==> src/rtl/reg_write_arbiter.sv <==
// Round-robin write arbiter in front of one shared WIDTH-bit register.
// N requesters compete for the register. Each committed write is acknowledged
// with a one-cycle ACK pulse. A writer may keep ownership of the register by
// holding LOCK. A lock timeout forces the register free again.
//
// state     | meaning
// ----------+------------------------------------------------------------
// ST_IDLE   | no owner; next request found from PTR onward wins
// ST_ACKING | write just committed, ACK[OWNER] high; all requests ignored
// ST_HOLD   | owner keeps the lock; only REQ/LOCK of OWNER are honoured
//
// The lock timer counts cycles spent with LOCKED=1. This includes HOLD cycles
// and the ACKING cycles of the owner's re-writes. A re-write does not restart
// the timer. LOCKED stays high for at most LOCK_TIMEOUT cycles. At the edge
// that ends the last allowed cycle, the arbiter returns to IDLE. A re-write
// request from the owner in that cycle is dropped.
module reg_write_arbiter #(
    parameter int               N            = 2,
    parameter int               WIDTH        = 2,
    parameter logic [WIDTH-1:0] INIT         = '0,
    parameter int               LOCK_TIMEOUT = 15,
    localparam int              OW           = (N > 1) ? $clog2(N) : 1
) (
    input  logic                 CLK,
    input  logic                 RESETN,
    input  logic [N-1:0]         REQ,
    input  logic [N-1:0]         LOCK,
    input  logic [N*WIDTH-1:0]   D,
    output logic [N-1:0]         ACK,
    output logic [WIDTH-1:0]     O,
    output logic [OW-1:0]        OWNER,
    output logic                 LOCKED
);

    typedef enum logic [1:0] {
        ST_IDLE   = 2'd0,
        ST_ACKING = 2'd1,
        ST_HOLD   = 2'd2
    } state_t;

    localparam logic [7:0] TO_LAST = 8'(LOCK_TIMEOUT - 1);

    state_t             state_q, state_d;
    logic [OW-1:0]      ptr_q, ptr_d;
    logic [7:0]         cnt_q, cnt_d;
    logic               lockreq_q, lockreq_d;
    logic [WIDTH-1:0]   o_q, o_d;
    logic [N-1:0]       ack_q, ack_d;
    logic [OW-1:0]      owner_q, owner_d;
    logic               locked_q, locked_d;

    logic [N-1:0]       req_rot;
    int                 win_off;
    int                 win_idx;
    logic [OW-1:0]      win_owner;
    logic [WIDTH-1:0]   win_data;
    logic               win_lock;
    logic [N-1:0]       win_onehot;
    logic               own_req;
    logic               own_lock;
    logic [WIDTH-1:0]   own_data;
    logic [N-1:0]       own_onehot;
    logic [OW-1:0]      owner_inc;
    logic               lock_expired;

    // Pick the round-robin winner and gather the current owner's request lines.
    always_comb begin
        req_rot = N'({REQ, REQ} >> ptr_q);
        win_off = 0;
        for (int k = N - 1; k >= 0; k--) begin
            if (req_rot[k]) begin
                win_off = k;
            end
        end
        win_idx = int'(ptr_q) + win_off;
        if (win_idx >= N) begin
            win_idx = win_idx - N;
        end
        win_owner  = OW'(win_idx);
        win_data   = '0;
        win_lock   = 1'b0;
        win_onehot = '0;
        own_req    = 1'b0;
        own_lock   = 1'b0;
        own_data   = '0;
        own_onehot = '0;
        for (int k = 0; k < N; k++) begin
            if (k == win_idx) begin
                win_data      = D[k*WIDTH +: WIDTH];
                win_lock      = LOCK[k];
                win_onehot[k] = 1'b1;
            end
            if (k == int'(owner_q)) begin
                own_data      = D[k*WIDTH +: WIDTH];
                own_req       = REQ[k];
                own_lock      = LOCK[k];
                own_onehot[k] = 1'b1;
            end
        end
        owner_inc    = (int'(owner_q) == N - 1) ? '0 : owner_q + OW'(1);
        lock_expired = locked_q && (cnt_q == TO_LAST);
    end

    // Next-state and next-output logic for the arbitration FSM.
    always_comb begin
        state_d   = state_q;
        ptr_d     = ptr_q;
        cnt_d     = cnt_q;
        lockreq_d = lockreq_q;
        o_d       = o_q;
        ack_d     = '0;
        owner_d   = owner_q;
        locked_d  = locked_q;
        case (state_q)
            ST_IDLE: begin
                locked_d = 1'b0;
                if (|REQ) begin
                    o_d       = win_data;
                    owner_d   = win_owner;
                    ack_d     = win_onehot;
                    lockreq_d = win_lock;
                    state_d   = ST_ACKING;
                end
            end
            ST_ACKING: begin
                if (lock_expired || !lockreq_q) begin
                    state_d  = ST_IDLE;
                    ptr_d    = owner_inc;
                    locked_d = 1'b0;
                end else begin
                    state_d  = ST_HOLD;
                    locked_d = 1'b1;
                    cnt_d    = locked_q ? cnt_q + 8'd1 : 8'd0;
                end
            end
            ST_HOLD: begin
                if (lock_expired) begin
                    state_d  = ST_IDLE;
                    ptr_d    = owner_inc;
                    locked_d = 1'b0;
                end else begin
                    cnt_d = cnt_q + 8'd1;
                    if (own_req) begin
                        o_d       = own_data;
                        ack_d     = own_onehot;
                        lockreq_d = own_lock;
                        state_d   = ST_ACKING;
                    end else if (!own_lock) begin
                        state_d  = ST_IDLE;
                        ptr_d    = owner_inc;
                        locked_d = 1'b0;
                    end
                end
            end
            default: begin
                state_d  = ST_IDLE;
                locked_d = 1'b0;
            end
        endcase
    end

    // State and output registers; reset drops any pending ACK and restores INIT.
    always_ff @(posedge CLK or negedge RESETN) begin
        if (!RESETN) begin
            state_q   <= ST_IDLE;
            ptr_q     <= '0;
            cnt_q     <= '0;
            lockreq_q <= 1'b0;
            o_q       <= INIT;
            ack_q     <= '0;
            owner_q   <= '0;
            locked_q  <= 1'b0;
        end else begin
            state_q   <= state_d;
            ptr_q     <= ptr_d;
            cnt_q     <= cnt_d;
            lockreq_q <= lockreq_d;
            o_q       <= o_d;
            ack_q     <= ack_d;
            owner_q   <= owner_d;
            locked_q  <= locked_d;
        end
    end

    assign ACK    = ack_q;
    assign O      = o_q;
    assign OWNER  = owner_q;
    assign LOCKED = locked_q;

endmodule
==> config.mk <==
export PLATFORM = asap7
export DESIGN_NAME = reg_write_arbiter
export DESIGN_NICKNAME = d
export VERILOG_FILES = /design/src/rtl/reg_write_arbiter.sv
export SDC_FILE = /design/constraint.sdc
export NUM_CORES = 1
export LEC_CHECK = 0
export ABC_AREA = 1
export BUFFER_PORTS_ARGS = -buffer_cell BUFx2_ASAP7_75t_R
export CORE_MARGIN = 1
export CORE_UTILIZATION = 39
export CORNER = TC
export CTS_CLUSTER_DIAMETER = 15
export CTS_CLUSTER_SIZE = 40
export DETAILED_ROUTE_END_ITERATION = 10
export HOLD_SLACK_MARGIN = 15.0
export PLACE_DENSITY = 0.6
export REMOVE_ABC_BUFFERS = 1
export SYNTH_ARGS = -nofsm -noshare
export SYNTH_HDL_FRONTEND = slang
export SYNTH_SLANG_ARGS = --single-unit
==> constraint.sdc <==
# times in ps, capacitances in fF
create_clock -name CLK -period 252 [get_ports CLK]
set_input_delay 25.2 -clock CLK [delete_from_list [all_inputs] [get_ports CLK]]
set_output_delay 25.2 -clock CLK [all_outputs]
set_load 1 [all_outputs]
==> asap7_excerpts/config.mk <==
# Excerpt of asap7/config.mk
# The design's config.mk overrides what is set with ?=.
export DONT_USE_CELLS          = *x1p*_ASAP7* *xp*_ASAP7*
export DONT_USE_CELLS          += SDF* ICG*
export PLACE_DENSITY ?= 0.60
export MIN_ROUTING_LAYER       ?= M2
export MIN_CLK_ROUTING_LAYER   ?= M4
export MAX_ROUTING_LAYER       ?= M7
==> asap7_excerpts/tech.lef <==
# Excerpt of asap7/lef/asap7_tech_1x_201209.lef
LAYER M1
  TYPE ROUTING ;
  DIRECTION VERTICAL ;
  PITCH 0.036 ;
  WIDTH 0.018 ;
END M1
LAYER M2
  TYPE ROUTING ;
  DIRECTION HORIZONTAL ;
  WIDTH 0.018 ;
  PITCH 0.045 0.036 ;
END M2
LAYER M3
  TYPE ROUTING ;
  DIRECTION VERTICAL ;
  PITCH 0.036 ;
  WIDTH 0.018 ;
END M3
LAYER M4
  TYPE ROUTING ;
  DIRECTION HORIZONTAL ;
  PITCH 0.048 ;
  WIDTH 0.024 ;
END M4
LAYER M5
  TYPE ROUTING ;
  DIRECTION VERTICAL ;
  PITCH 0.048 ;
  WIDTH 0.024 ;
END M5
LAYER M6
  TYPE ROUTING ;
  DIRECTION HORIZONTAL ;
  PITCH 0.064 ;
  WIDTH 0.032 ;
END M6
LAYER M7
  TYPE ROUTING ;
  DIRECTION VERTICAL ;
  PITCH 0.064 ;
  WIDTH 0.032 ;
  TYPE ROUTING ;
  DIRECTION VERTICAL ;
END M7
# Excerpt of asap7/lef/asap7sc7p5t_28_R_1x_220121a.lef
SITE asap7sc7p5t
  CLASS CORE ;
  SIZE 0.054 BY 0.270 ;
END asap7sc7p5t
==> asap7_excerpts/setRC.tcl <==
# Excerpt of asap7/setRC.tcl
# kohm/um and fF/um, for estimates until the routed wires are extracted.
set_layer_rc -layer M2 -resistance 4.62311E-02 -capacitance 1.84542E-01
set_layer_rc -layer M3 -resistance 3.63251E-02 -capacitance 1.53955E-01
set_layer_rc -layer M4 -resistance 2.03083E-02 -capacitance 1.89434E-01
set_layer_rc -layer M5 -resistance 1.93005E-02 -capacitance 1.71593E-01
set_layer_rc -layer M6 -resistance 1.18619E-02 -capacitance 1.76146E-01
set_layer_rc -layer M7 -resistance 1.25311E-02 -capacitance 1.47030E-01
set_wire_rc -signal -resistance 3.23151E-02 -capacitance 1.73323E-01
set_wire_rc -clock -resistance 5.13971E-02 -capacitance 1.44549E-01
==> asap7_excerpts/cells.lib <==
/* An excerpt, not the whole library; the values are those that the flow read. Cells: for some kinds
   of gate, the type with the most total area after synthesis of the first run. Some cells of the
   worst setup path after layout of the first run are included. Delay tables are given for some arcs
   of that path. Of an arc's conditions, only those that set its delay on the path are kept. The
   other tables are samples, cut to their first index points. All files have the units and
   conditions of the first. Everything else is left out. */
/* asap7/lib/NLDM/asap7sc7p5t_AO_RVT_TT_nldm_211120.lib.gz */
library (asap7sc7p5t_AO_RVT_TT_nldm_211120) {
  delay_model : table_lookup;
  capacitive_load_unit (1,ff);
  leakage_power_unit : "1pW";
  time_unit : "1ps";
  voltage_unit : "1V";
  nom_temperature : 25;
  nom_voltage : 0.7;
  operating_conditions (PVT_0P7V_25C) {
    process : 1;
    temperature : 25;
    voltage : 0.7;
  }
  lu_table_template (delay_template_7x7_x1) {
    variable_1 : input_net_transition;
    variable_2 : total_output_net_capacitance;
  }
  cell (AOI21x1_ASAP7_75t_R) {
    area : 0.11664;
    pin (Y) {
      direction : output;
      function : "(!A1 * !B) + (!A2 * !B)";
      max_capacitance : 23.04;
      timing () {
        related_pin : "A1";
        timing_sense : negative_unate;
        timing_type : combinational;
        cell_fall (delay_template_7x7_x1) {
          index_1 ("5, 10, 20, 40, 80, 160, 320");
          index_2 ("0.36, 0.72, 1.44, 2.88, 5.76, 11.52, 23.04");
          values ( \
            "6.9247, 8.00895, 10.1289, 14.2799, 22.5099, 38.838, 71.5147", \
            "8.50124, 9.59464, 11.6793, 15.8575, 24.0835, 40.409, 73.1227", \
            "10.8871, 12.3065, 14.8763, 19.2206, 27.3657, 43.7184, 76.4218", \
            "13.9507, 15.9235, 19.3821, 25.0564, 34.2292, 50.5157, 82.9706", \
            "17.9599, 20.5863, 25.2465, 32.6864, 45.0458, 64.0724, 96.4819", \
            "23.1879, 26.6457, 32.806, 42.8356, 59.5936, 84.6131, 123.871", \
            "29.6373, 34.2868, 42.3219, 55.9951, 78.002, 112.476, 164.129" \
          );
        }
      }
    }
    pin (A1) {
      direction : input;
      capacitance : 1.11252;
      rise_capacitance : 1.09883;
      fall_capacitance : 1.11252;
    }
    pin (A2) {
      direction : input;
      capacitance : 0.963289;
      rise_capacitance : 0.963289;
      fall_capacitance : 0.962465;
    }
    pin (B) {
      direction : input;
      capacitance : 1.13437;
      rise_capacitance : 1.13437;
      fall_capacitance : 1.1324;
    }
  }
}
/* asap7/lib/NLDM/asap7sc7p5t_OA_RVT_TT_nldm_211120.lib.gz */
library (asap7sc7p5t_OA_RVT_TT_nldm_211120) {
  lu_table_template (delay_template_7x7_x1) {
    variable_1 : input_net_transition;
    variable_2 : total_output_net_capacitance;
  }
  cell (OAI21x1_ASAP7_75t_R) {
    area : 0.11664;
    leakage_power () {
      value : 140.085;
    }
    pin (Y) {
      direction : output;
      function : "(!A1 * !A2) + (!B)";
      max_capacitance : 46.08;
      timing () {
        related_pin : "B";
        timing_sense : negative_unate;
        timing_type : combinational;
        when : "(!A1 * A2)";
        cell_fall (delay_template_7x7_x1) {
          index_1 ("5, 10, 20, 40, 80, 160, 320");
          index_2 ("0.72, 1.44, 2.88, 5.76, 11.52, 23.04, 46.08");
          values ( \
            "8.22744, 10.3949, 14.5718, 22.8155, 39.2879, 71.8663, 137.19", \
            "9.81541, 11.8825, 16.1018, 24.424, 40.7615, 73.4679, 138.733", \
            "12.418, 15.0063, 19.373, 27.5656, 44.0847, 76.5652, 142.019", \
            "15.9785, 19.4435, 25.0625, 34.3845, 50.7779, 83.1818, 148.368", \
            "20.6534, 25.3402, 32.9824, 45.1841, 64.108, 96.8758, 162.109", \
            "26.772, 32.9743, 43.1117, 59.5788, 85.2036, 123.983, 189.428", \
            "34.6669, 42.8067, 56.4126, 78.2367, 112.787, 164.733, 242.815" \
          );
        }
      }
    }
    pin (A1) {
      direction : input;
      capacitance : 1.1124;
      rise_capacitance : 1.1124;
      fall_capacitance : 1.09705;
    }
    pin (A2) {
      direction : input;
      capacitance : 0.952497;
      rise_capacitance : 0.952497;
      fall_capacitance : 0.952422;
    }
    pin (B) {
      direction : input;
      capacitance : 1.25069;
      rise_capacitance : 1.24855;
      fall_capacitance : 1.25069;
    }
  }
}
/* asap7/lib/NLDM/asap7sc7p5t_SEQ_RVT_TT_nldm_220123.lib */
library (asap7sc7p5t_SEQ_RVT_TT_nldm_220123) {
  power_lut_template (passive_power_template_7x1) {
    variable_1 : input_transition_time;
  }
  cell (DFFASRHQNx1_ASAP7_75t_R) {
    area : 0.37908;
    leakage_power () {
      value : 288.555;
    }
    pin (QN) {
      direction : output;
      function : "IQN";
      max_capacitance : 46.08;
    }
    pin (CLK) {
      direction : input;
      capacitance : 0.462899;
      rise_capacitance : 0.462899;
      fall_capacitance : 0.461096;
      internal_power () {
        when : "(!D * !RESETN * !SETN * !QN)";
        rise_power (passive_power_template_7x1) {
          index_1 ("5, 10, 20");
          values ( \
            "0.267014, 0.264108, 0.259228" \
          );
        }
      }
    }
    pin (D) {
      direction : input;
      capacitance : 0.561679;
      rise_capacitance : 0.561679;
      fall_capacitance : 0.558755;
    }
    pin (RESETN) {
      direction : input;
      capacitance : 0.73979;
      rise_capacitance : 0.73979;
      fall_capacitance : 0.737324;
    }
    pin (SETN) {
      direction : input;
      capacitance : 1.07945;
      rise_capacitance : 1.07724;
      fall_capacitance : 1.07945;
    }
    ff (IQN,IQNN) {
      clear : "!SETN";
      clocked_on : "CLK";
      next_state : "!D";
      preset : "!RESETN";
    }
  }
}
/* asap7/lib/NLDM/asap7sc7p5t_SIMPLE_RVT_TT_nldm_211120.lib.gz */
library (asap7sc7p5t_SIMPLE_RVT_TT_nldm_211120) {
  cell (NAND2x1_ASAP7_75t_R) {
    area : 0.08748;
    leakage_power () {
      value : 91.2355;
    }
    pin (Y) {
      direction : output;
      function : "(!A) + (!B)";
      max_capacitance : 46.08;
    }
    pin (A) {
      direction : input;
      capacitance : 0.990183;
      rise_capacitance : 0.990183;
      fall_capacitance : 0.953971;
    }
    pin (B) {
      direction : input;
      capacitance : 0.990331;
      rise_capacitance : 0.988843;
      fall_capacitance : 0.990331;
    }
  }
  cell (NOR2x1_ASAP7_75t_R) {
    area : 0.08748;
    leakage_power () {
      value : 82.0628;
    }
    pin (Y) {
      direction : output;
      function : "(!A * !B)";
      max_capacitance : 46.08;
    }
    pin (A) {
      direction : input;
      capacitance : 1.00136;
      rise_capacitance : 0.963743;
      fall_capacitance : 1.00136;
    }
    pin (B) {
      direction : input;
      capacitance : 1.01718;
      rise_capacitance : 1.01718;
      fall_capacitance : 1.01471;
    }
  }
}
---- Cells and area after synthesis of the first run, for the excerpt's cell types ----
instances and area
  library cell      number  area (µm²)
  DFFASRHQNx1       18      6.823
  OAI21x1           19      2.216
  NAND2x1           16      1.400
  NOR2x1            15      1.312
  AOI21x1           9       1.050
  other types (23)  74      6.955
  all cells         151     19.756

---- Slew, load and delay along the final worst setup path of the first run ----
With extracted wires. A load is pins plus wire; the timer also models wire resistance, so a delay can differ from the table's value at that load.
start of the path
  path kind ............................... register to register
  launch clock arrival .................... 46.4 ps
arcs
  library cell  pins       edge in and out  input wire delay (ps)  input slew (ps)  load (fF)  arc delay (ps)  output arrival (ps)
  DFFASRHQNx1   CLK to QN  rise to fall     0.0                    34.4             3.04       77.0            123.3
  BUFx3         A to Y     fall to fall     0.3                    39.8             2.91       30.4            154.0
  NAND3x1       A to Y     fall to rise     0.3                    12.4             1.00       13.4            167.7
  NOR2x1        A to Y     rise to fall     0.1                    27.7             2.34       21.8            189.6
  AOI21x1       A1 to Y    fall to rise     0.2                    24.6             1.85       19.0            208.8
  AOI21x1       A1 to Y    rise to fall     0.1                    24.0             7.81       34.0            243.0
  NAND2x1       A to Y     fall to rise     1.4                    56.2             1.34       28.5            272.8
  OAI21x1       B to Y     rise to fall     0.2                    28.9             0.89       14.7            287.7
at the end point
  data arrival time ....................... 287.8 ps
  data required time ...................... 291.8 ps
  path slack .............................. 4.0 ps

==> results_dict.tcl, run 1 <==
set metrics [dict create \
    rr_startpoint "cnt_q[6]$_DFFE_PN0P_" \
    grt_max_degree 19 \
    avgSynthCellArea_um2 0.1308 \
    hp-start "LOCK[0]" \
    power_uw 471.9 \
    peakVddDrop_uv 3800 \
    synth_commonest_cells "19 x INVx1, 19 x OAI21x1, 18 x DFFASRHQNx1, 16 x NAND2x1, 15 x NOR2x1" \
    r2r_setup_slack_ps 4 \
    worst_pin_slew_ps 79.40 \
    track_usage_pct 5.477 \
    drc 0 \
    wl_m2_um 132 \
    clk_latency_ps 46 \
    coreArea_um2 49.66 \
    fin_crit_sh_pct 98.40 \
    h-tree-depth 1 \
    cts_tree "done" \
    leakage_nw 21.15 \
    clkSlewWorstSetupHoldPaths_ps 34 \
    switching_share_pct 45.74 \
    cts_buffer_depth 2 \
    hold_ws_ps 18.94 \
    crit_type "reg -> reg" \
    holdPathStages 4 \
    place.gp.congestion 0.5502 \
    p_sw_uw 215.9 \
    rsz0062_at_grt "yes" \
    dieHeight_um 9.117 \
    syn_area_um2 19.76 \
    avgViaCountPerCell 5.346 \
    worstPathMaxFanout 7 \
    clock-sinks 18 \
    finalNetCount 228 \
    grt_pass1_vias 1366 \
    wl_m4_um 17 \
    ys_seq_area_share_pct 34.54 \
    fin_skew_ps 4.624 \
    crit_required_ps 292 \
    hold_viol 0 \
    yosys.area.top_type_share_pct 34.54 \
    dp_slack_ps 7.855 \
    overflow 0 \
    yosysTopAreaCell "DFFASRHQNx1" \
    r2r_cells 7 \
    maxSlewViolCount 0 \
    drtIter0Drc 18 \
    slowest_stage "DFFASRHQNx1" \
    comb_power_share_pct 62.5 \
    slowest_delay_ps 77 \
    dieArea_um2 83.12 \
    die_w_um 9.117 \
    intPower_uw 256.1 \
    yosysWarnings 1 \
    holdPathEnd "lockreq_q$_DFFE_PN0P_" \
    synthCells 151 \
    crit_path_cell_trace "BUFx3 -> NAND3x1 -> NOR2x1 -> AOI21x1 -> AOI21x1 -> NAND2x1 -> OAI21x1" \
    rr_endpoint "O[1]$_DFFE_PN0P_" \
    ys_types 28 \
    start_util_pct 39.78 \
    period_needed_ps 248.0 \
    sequentialPowerShare_pct 26.3 \
    place_hpwl_um 270.7 \
    area_growth_pct 32.62 \
    ys_ff_latch 18 \
    nFillCells 271 \
    portBuffers 15 \
    grt_pass1_wl_um 567 \
    diodes 0 \
    hp-class "in -> reg" \
    seq_area_um2 6.823 \
    finalSetupViolCount 0 \
    p_per_area_nw_per_um2 18010 \
    relSlewSlack_pct 75.19 \
    wl_per_cell_um 1.242 \
    ys.flop_type "DFFASRHQNx1" \
    arrival_ps 288 \
    num_vias 1438 \
    multi_input_area_um2 11.50 \
    crit_path_start_kind "flip-flop" \
    final.setup.tns_ps 0 \
    first_pass_iters 2 \
    cts_buffers 3 \
    path_common_cell "AOI21x1" \
    worst_slack_ps 4.033 \
    clkPwrFrac_pct 11.3 \
    row_count 26 \
    max_freq_ghz 4.033 \
    outcome "finished clean" \
    num_io_pins 16 \
    synth_area_leaders "DFFASRHQNx1 35%, OAI21x1 11%, NAND2x1 7.1%" \
    m3_wirelength_um 170 \
    finalWirelength_um 334 \
    drive_gt1_share_pct 41.01 \
    utilization_pct 52.76 \
    crit_path_end_kind "flip-flop" \
    maxUsedRoutingLayer "M5" \
    antenna_left 0 \
    drv_cap 0 \
    cts-root-buf "BUFx2" \
    synthArstFlopShare_pct 100.0 \
]
-- routing by layer --
metal | up-vias | global-route usage, %
M7 | - | 0
M1 | 591 | -
M5 | 0 | 1.933
M4 | 19 | 1.182
M3 | 48 | 11.11
M2 | 780 | 12.34
M6 | 0 | 0
-- flip-flops by register name, indices dropped and copies added, names as in the netlist --
name	flops
OWNER	1
state_q	2
O	2
ptr_q	1
cnt_q	8
ACK	2
lockreq_q	1
LOCKED	1
-- critical path: cells and delay by family (launching register included) --
family	cells	cell delay, ps
AND/OR/NAND/NOR	3	64
buffers and inverters	1	30
AO/OA/AOI/OAI	3	68
flip-flops	1	77
-- power groups by stage --
stage	clock, mW	sequential, mW	combinational, mW
detailed placement	0	0.127	0.284
floorplan	0	0.129	0.217
finish	0.0532	0.124	0.295
CTS	0.0544	0.124	0.288
global route	0.0570	0.126	0.310
global placement	0	0.126	0.281
-- how the worst max path moves through the flow --
stage                                     from                   end  slack [ps]
after floorplan           cnt_q[5]$_DFFE_PN0P_  cnt_q[3]$_DFFE_PN0P_         -13
after global placement    cnt_q[3]$_DFFE_PN0P_  cnt_q[7]$_DFFE_PN0P_           9
after detailed placement  cnt_q[5]$_DFFE_PN0P_      O[1]$_DFFE_PN0P_           8
after CTS                   LOCKED$_DFFE_PN0P_  cnt_q[1]$_DFFE_PN0P_         0.9
after global routing      cnt_q[6]$_DFFE_PN0P_      O[1]$_DFFE_PN0P_          -5
final                     cnt_q[6]$_DFFE_PN0P_      O[1]$_DFFE_PN0P_           4
-- layout by cell type (no fill, tap or decap), types with 2 or more instances in the layout --
cell,n
NOR2x1,15
INVx1,19
OAI21x1,19
NAND2x1,16
AND2x2,11
OA22x2,2
AND3x1,2
AO32x1,2
NOR2x2,5
BUFx6f,2
BUFx3,19
NAND2x2,4
OA21x2,2
NAND3x1,4
INVx2,5
AOI21x1,9
BUFx2,28
AO21x1,6
TIEHIx1,18
DFFASRHQNx1,18
-- through the flow --
| step | instances | instance area (um2) |
|---|---|---|
| after global placement | 249 | 24.45 |
| after floorplan | 167 | 20.41 |
| after global routing | 269 | 26.20 |
| final | 269 | 26.20 |
| after CTS | 262 | 25.50 |
| after detailed placement | 249 | 24.45 |
-- cells by family (layout without fill, tap and decap cells) --
kind of cell	after synthesis	after routing	synth area share [%]
fa+ha+maj	1	1	0.6642
flops	18	18	34.54
xor+xnor	2	2	1.624
other cells	1	18	0.2214
simple gates	61	61	32.55
compound gates	40	40	22.88
buf+inv	28	77	7.528
-- layout make-up --
| type | count | share of cell area, % |
|---|---|---|
| Clock buffer | 4 | 1.503 |
| Inverter | 27 | 5.342 |
| Multi-Input combinational cell | 104 | 43.91 |
| Sequential cell | 18 | 26.04 |
| Tap cell | 52 | 5.787 |
| Tie cell | 18 | 3.005 |
| Timing Repair Buffer | 46 | 14.41 |
-- what timing repair did --
action,in CTS,in global routing
endpoints found under the setup margin,0,6
hold buffers,9,1
setup buffers,0,6
endpoints found under the hold margin,22,1
resized for setup,0,1
Power figures use the tool's default switching activity.
==> run 2, diff against run 1 <==
--- a/config.mk
+++ b/config.mk
@@ -10,12 +10,11 @@
 export CORE_MARGIN = 1
 export CORE_UTILIZATION = 39
 export CORNER = TC
-export CTS_CLUSTER_DIAMETER = 15
+export CTS_CLUSTER_DIAMETER = 10
 export CTS_CLUSTER_SIZE = 40
 export DETAILED_ROUTE_END_ITERATION = 10
 export HOLD_SLACK_MARGIN = 15.0
 export PLACE_DENSITY = 0.6
-export REMOVE_ABC_BUFFERS = 1
 export SYNTH_ARGS = -nofsm -noshare
 export SYNTH_HDL_FRONTEND = slang
 export SYNTH_SLANG_ARGS = --single-unit
==> run 2 against run 1 <==
Effect of this change:
- routed wire length up 2.7%
- sequential cell count unchanged
- via count is 0.76% higher
- register-to-register slack better by 2 ps
- combinational power rose by 6.8%
- sequential share of layout area decreased by 0.26 points
- die area unchanged
- design area up 1.0%
- worst setup slack better by 1.9 ps
- final cell count grew 1.5%
- critical endpoint unchanged
- largest power group unchanged
- highest routed layer unchanged
==> results_dict.tcl, run 2 (synthesis results as in run 1) <==
set metrics [dict create \
    outcome "finished clean" \
    holdPathEnd "O[1]$_DFFE_PN0P_" \
    final_cell_mix "27 x BUFx2, 24 x BUFx3, 19 x INVx1, 19 x OAI21x1" \
    area_growth_pct 33.95 \
    place_hpwl_um 291.2 \
    clock-sinks 18 \
    worst_pin_slew_ps 79.99 \
    crit_required_ps 278 \
    finalNetCount 232 \
    cts_buffers 3 \
    top_register "cnt_q" \
    worstPathMaxFanout 7 \
    final_common_cell "BUFx2" \
    r2r_setup_slack_ps 6 \
    die_w_um 9.117 \
    first_pass_iters 2 \
    coreArea_um2 49.66 \
    cts_tree "done" \
    grt_max_degree 19 \
    finalSetupViolCount 0 \
    crit_type "reg -> reg" \
    diodes 0 \
    crit_path_end_kind "flip-flop" \
    placed_cell_area_um2 24.89 \
    place.gp.congestion 0.5551 \
    dieHeight_um 9.117 \
    antenna_left 0 \
    wl_per_cell_um 1.256 \
    dieArea_um2 83.12 \
    portBuffers 15 \
    row_count 26 \
    num_io_pins 16 \
    r2r_cells 7 \
    holdPathStages 4 \
    final_area_um2 26.46 \
    arrival_ps 272 \
    hp-class "in -> reg" \
    rr_startpoint "cnt_q[3]$_DFFE_PN0P_" \
    clkSlewWorstSetupHoldPaths_ps 32 \
    period_needed_ps 246.0 \
    drtIter0Drc 13 \
    cts_buffer_depth 2 \
    max_freq_ghz 4.064 \
    drv_cap 0 \
    overflow 0 \
    leakage_nw 21.54 \
    rr_endpoint "O[1]$_DFFE_PN0P_" \
    rsz0062_at_grt "yes" \
    hold_ws_ps 16.77 \
    fin_skew_ps 3.657 \
    h-tree-depth 1 \
    hold_viol 0 \
    fin_crit_sh_pct 97.64 \
    cts-root-buf "BUFx2" \
    avgViaCountPerCell 5.308 \
    drive_gt1_share_pct 42.08 \
    relSlewSlack_pct 75.00 \
    largest_reg_flops 8 \
    p_per_area_nw_per_um2 18550 \
    grt_pass1_vias 1459 \
    dp_slack_ps 6.340 \
    drc 0 \
    peakVddDrop_uv 4037 \
    start_util_pct 39.78 \
    clk_latency_ps 45 \
    grt_pass1_wl_um 584 \
    finalWirelength_um 343 \
    track_usage_pct 5.630 \
    hp-start "D[3]" \
    maxSlewViolCount 0 \
    num_vias 1449 \
    worst_slack_ps 5.958 \
    utilization_pct 53.29 \
    crit_path_start_kind "flip-flop" \
]
run 2: layout make-up:
class                      count  area [um2]
tie                           18      0.7873
inverter                      27       1.400
fill                         289       23.20
sequential                    18       6.823
clock buffer                   4      0.3937
multi-input combinational    104       11.40
tap                           52       1.516
timing repair buffer          50       4.141
run 2: metrics by stage:
step | cells | total power, mW | TNS, ps
2_1_floorplan | 168 | 0.3490 | -30.29
3_3_place_gp | 254 | 0.4218 | 0
3_5_place_dp | 254 | 0.4265 | 0
4_1_cts | 267 | 0.4841 | 0
5_1_grt | 273 | 0.5134 | -12.25
6_report | 273 | 0.4908 | 0
run 2: how the worst max path moves through the flow:
stage	from	endpoint	cells after the start
floorplan	cnt_q[4]$_DFFE_PN0P_	cnt_q[3]$_DFFE_PN0P_	7
global placement	cnt_q[1]$_DFFE_PN0P_	O[0]$_DFFE_PN0P_	7
detailed placement	cnt_q[3]$_DFFE_PN0P_	cnt_q[7]$_DFFE_PN0P_	7
CTS	LOCKED$_DFFE_PN0P_	cnt_q[1]$_DFFE_PN0P_	7
global route	cnt_q[3]$_DFFE_PN0P_	lockreq_q$_DFFE_PN0P_	7
finish	cnt_q[3]$_DFFE_PN0P_	O[1]$_DFFE_PN0P_	7
run 2: repair_timing:
action,CTS,global route
resized for setup,0,0
endpoints found under the setup margin,0,5
setup buffers,0,6
hold buffers,9,0
hold endpoints to repair,22,0
run 2: layer usage:
metal  routed length [um]  vias to the layer above  GRT usage (%)
M2                    133                      788          12.32
M4                     15                       16          1.233
M3                    181                       46          11.94
M6                      0                        0              0
M7                      0                        -              0
M1                      -                      599              -
M5                     13                        0          1.665
run 2: critical path, cell delays in order, from the launching register on:
cell	delay, ps
DFFASRHQNx1	79
NOR2x1	30
NAND2x2	17
INVx2	13
AOI21x1	14
AOI21x1	40
NAND2x1	20
OAI21x1	11
run 2: report_power, final:
group	internal [mW]	switching (mW)
logic	0.142	0.174
registers	0.105	0.0183
clock network	0.0256	0.0264
total	0.272	0.219
==> run 3, diff against run 2 <==
--- a/config.mk
+++ b/config.mk
@@ -7,6 +7,7 @@
 export LEC_CHECK = 0
 export ABC_AREA = 1
 export BUFFER_PORTS_ARGS = -buffer_cell BUFx2_ASAP7_75t_R
+export CORE_ASPECT_RATIO = 1.5
 export CORE_MARGIN = 1
 export CORE_UTILIZATION = 39
 export CORNER = TC
@@ -15,6 +16,7 @@
 export DETAILED_ROUTE_END_ITERATION = 10
 export HOLD_SLACK_MARGIN = 15.0
 export PLACE_DENSITY = 0.6
+export SLEW_MARGIN = 10
 export SYNTH_ARGS = -nofsm -noshare
 export SYNTH_HDL_FRONTEND = slang
 export SYNTH_SLANG_ARGS = --single-unit
==> run 3 against run 2 <==
Effect of this change:
- global-route usage up 0.40 points
- fmax up 1.1%
- critical endpoint is now cnt_q[1]$_DFFE_PN0P_
- highest routed layer unchanged
- largest cell class unchanged
- non-clock buffer count up 4
- critical path type unchanged
==> results_dict.tcl, run 3 (synthesis results as in run 1) <==
set metrics [dict create \
    leakage_nw 22.02 \
    peakVddDrop_uv 8558 \
    drtIter0Drc 14 \
    crit_path_end_kind "flip-flop" \
    h-tree-depth 1 \
    avgViaCountPerCell 5.024 \
    grt_pass1_wl_um 630 \
    clk_latency_ps 46 \
    crit_path_start_kind "flip-flop" \
    hp-class "in -> reg" \
    grt_max_degree 19 \
    worstPathMaxFanout 7 \
    seq_area_um2 6.823 \
    r2r_setup_slack_ps 9 \
    cp_num_buf_inv 2 \
    place_hpwl_um 308.7 \
    rsz0062_at_grt "no" \
    placed_cell_area_um2 25.30 \
    drc 0 \
    clkSlewWorstSetupHoldPaths_ps 33 \
    relSlewSlack_pct 72.85 \
    drive_gt1_share_pct 43.56 \
    first_pass_iters 2 \
    fin_crit_sh_pct 96.60 \
    start_util_pct 40.85 \
    nFillCells 276 \
    crit_type "reg -> reg" \
    finalSetupViolCount 0 \
    rr_startpoint "LOCKED$_DFFE_PN0P_" \
    worst_slack_ps 8.570 \
    dieHeight_um 10.72 \
    hp-start "LOCK[0]" \
    outcome "finished clean" \
    dp_slack_ps 4.503 \
    finalNetCount 236 \
    diodes 0 \
    slowest_delay_ps 80 \
    cts_buffers 3 \
    maxSlewViolCount 0 \
    critPathTopFamily "simple AND/OR/NAND/NOR gates" \
    cts-root-buf "BUFx2" \
    num_io_pins 16 \
    drv_cap 0 \
    row_count 31 \
    dieArea_um2 83.71 \
    arrival_ps 278 \
    fin_skew_ps 3.698 \
    power_uw 502.3 \
    place.gp.congestion 0.5190 \
    grt_pass1_vias 1489 \
    antenna_left 0 \
    crit_path_cell_trace "INVx4 -> AND3x2 -> NAND3x2 -> OAI21x1 -> INVx6 -> OR2x2 -> NAND2x2" \
    overflow 0 \
    wl_per_cell_um 1.282 \
    final_area_um2 27.09 \
    top_register "cnt_q" \
    portBuffers 15 \
    area_growth_pct 37.12 \
    final_cell_mix "28 x BUFx2, 28 x BUFx3, 19 x INVx1, 19 x OAI21x1" \
    die_w_um 7.811 \
    max_freq_ghz 4.108 \
    final.setup.tns_ps 0 \
    period_needed_ps 243.4 \
    hold_ws_ps 17.24 \
    hold_viol 0 \
    crit_required_ps 286 \
    track_usage_pct 6.026 \
    cts_tree "done" \
    worst_pin_slew_ps 86.86 \
    largest_reg_flops 8 \
    num_vias 1442 \
    multi_input_area_um2 11.46 \
    cts_buffer_depth 2 \
    slowest_stage "DFFASRHQNx1" \
    worstSetupStartpoint "LOCKED$_DFFE_PN0P_" \
    p_per_area_nw_per_um2 18540 \
    coreArea_um2 48.36 \
    finalWirelength_um 368 \
    clock-sinks 18 \
]
run 3: cell types whose count changed in the layout (fill, tap and decap cells not counted), sizes merged:
cell	before	now
BUF	54	58
run 3: final cells by class:
type / instances / area share (%)
clock buffers: 4 / 1.453
well taps: 62 / 6.674
repair buffers: 54 / 16.31
flip-flops and latches: 18 / 25.19
multi-input cells: 104 / 42.30
inverters: 27 / 5.167
tie cells: 18 / 2.906
run 3: what timing repair did:
item,4_1_cts,5_1_grt
hold buffers,10,0
setup endpoints to repair,0,5
gates resized for setup,0,1
setup buffers,0,7
hold endpoints to repair,22,0
run 3: through the flow:
stage	cells	utilization (%)
final	287	56.01
after detailed placement	266	52.31
after global routing	287	56.01
after floorplan	168	-
after global placement	266	52.31
after CTS	280	54.63
run 3: worst reg2reg max path: stages (launching register included):
cell	delay, ps
DFFASRHQNx1	80
INVx4	16
AND3x2	34
NAND3x2	13
OAI21x1	25
INVx6	21
OR2x2	31
NAND2x2	12
run 3: per-layer routing:
| metal | track usage (%) | routed length [um] | up-vias |
|---|---|---|---|
| M4 | 1.328 | 21 | 5 |
| M3 | 14.98 | 218 | 39 |
| M1 | - | - | 607 |
| M5 | 1.528 | 5 | 0 |
| M7 | 0 | 0 | - |
| M6 | 0 | 0 | 0 |
| M2 | 10.82 | 122 | 791 |
run 3: worst paths after layout:
| kind | endpoint | cells past startpoint |
|---|---|---|
| setup / recovery | cnt_q[1]$_DFFE_PN0P_ | 7 |
| hold / removal | lockreq_q$_DFFE_PN0P_ | 4 |
| setup reg to reg | cnt_q[1]$_DFFE_PN0P_ | 7 |
| hold reg to reg | ptr_q$_DFFE_PN0P_ | 3 |
| max in group asynchronous | ACK[0]$_DFF_PN0_ | 4 |
| min in group asynchronous | O[1]$_DFFE_PN0P_ | 4 |
run 3: power by group:
part | total, mW | switching (mW) | internal (mW)
clock | 0.0531 | 0.0276 | 0.0256
sequential | 0.122 | 0.0172 | 0.105
combinational | 0.327 | 0.179 | 0.148
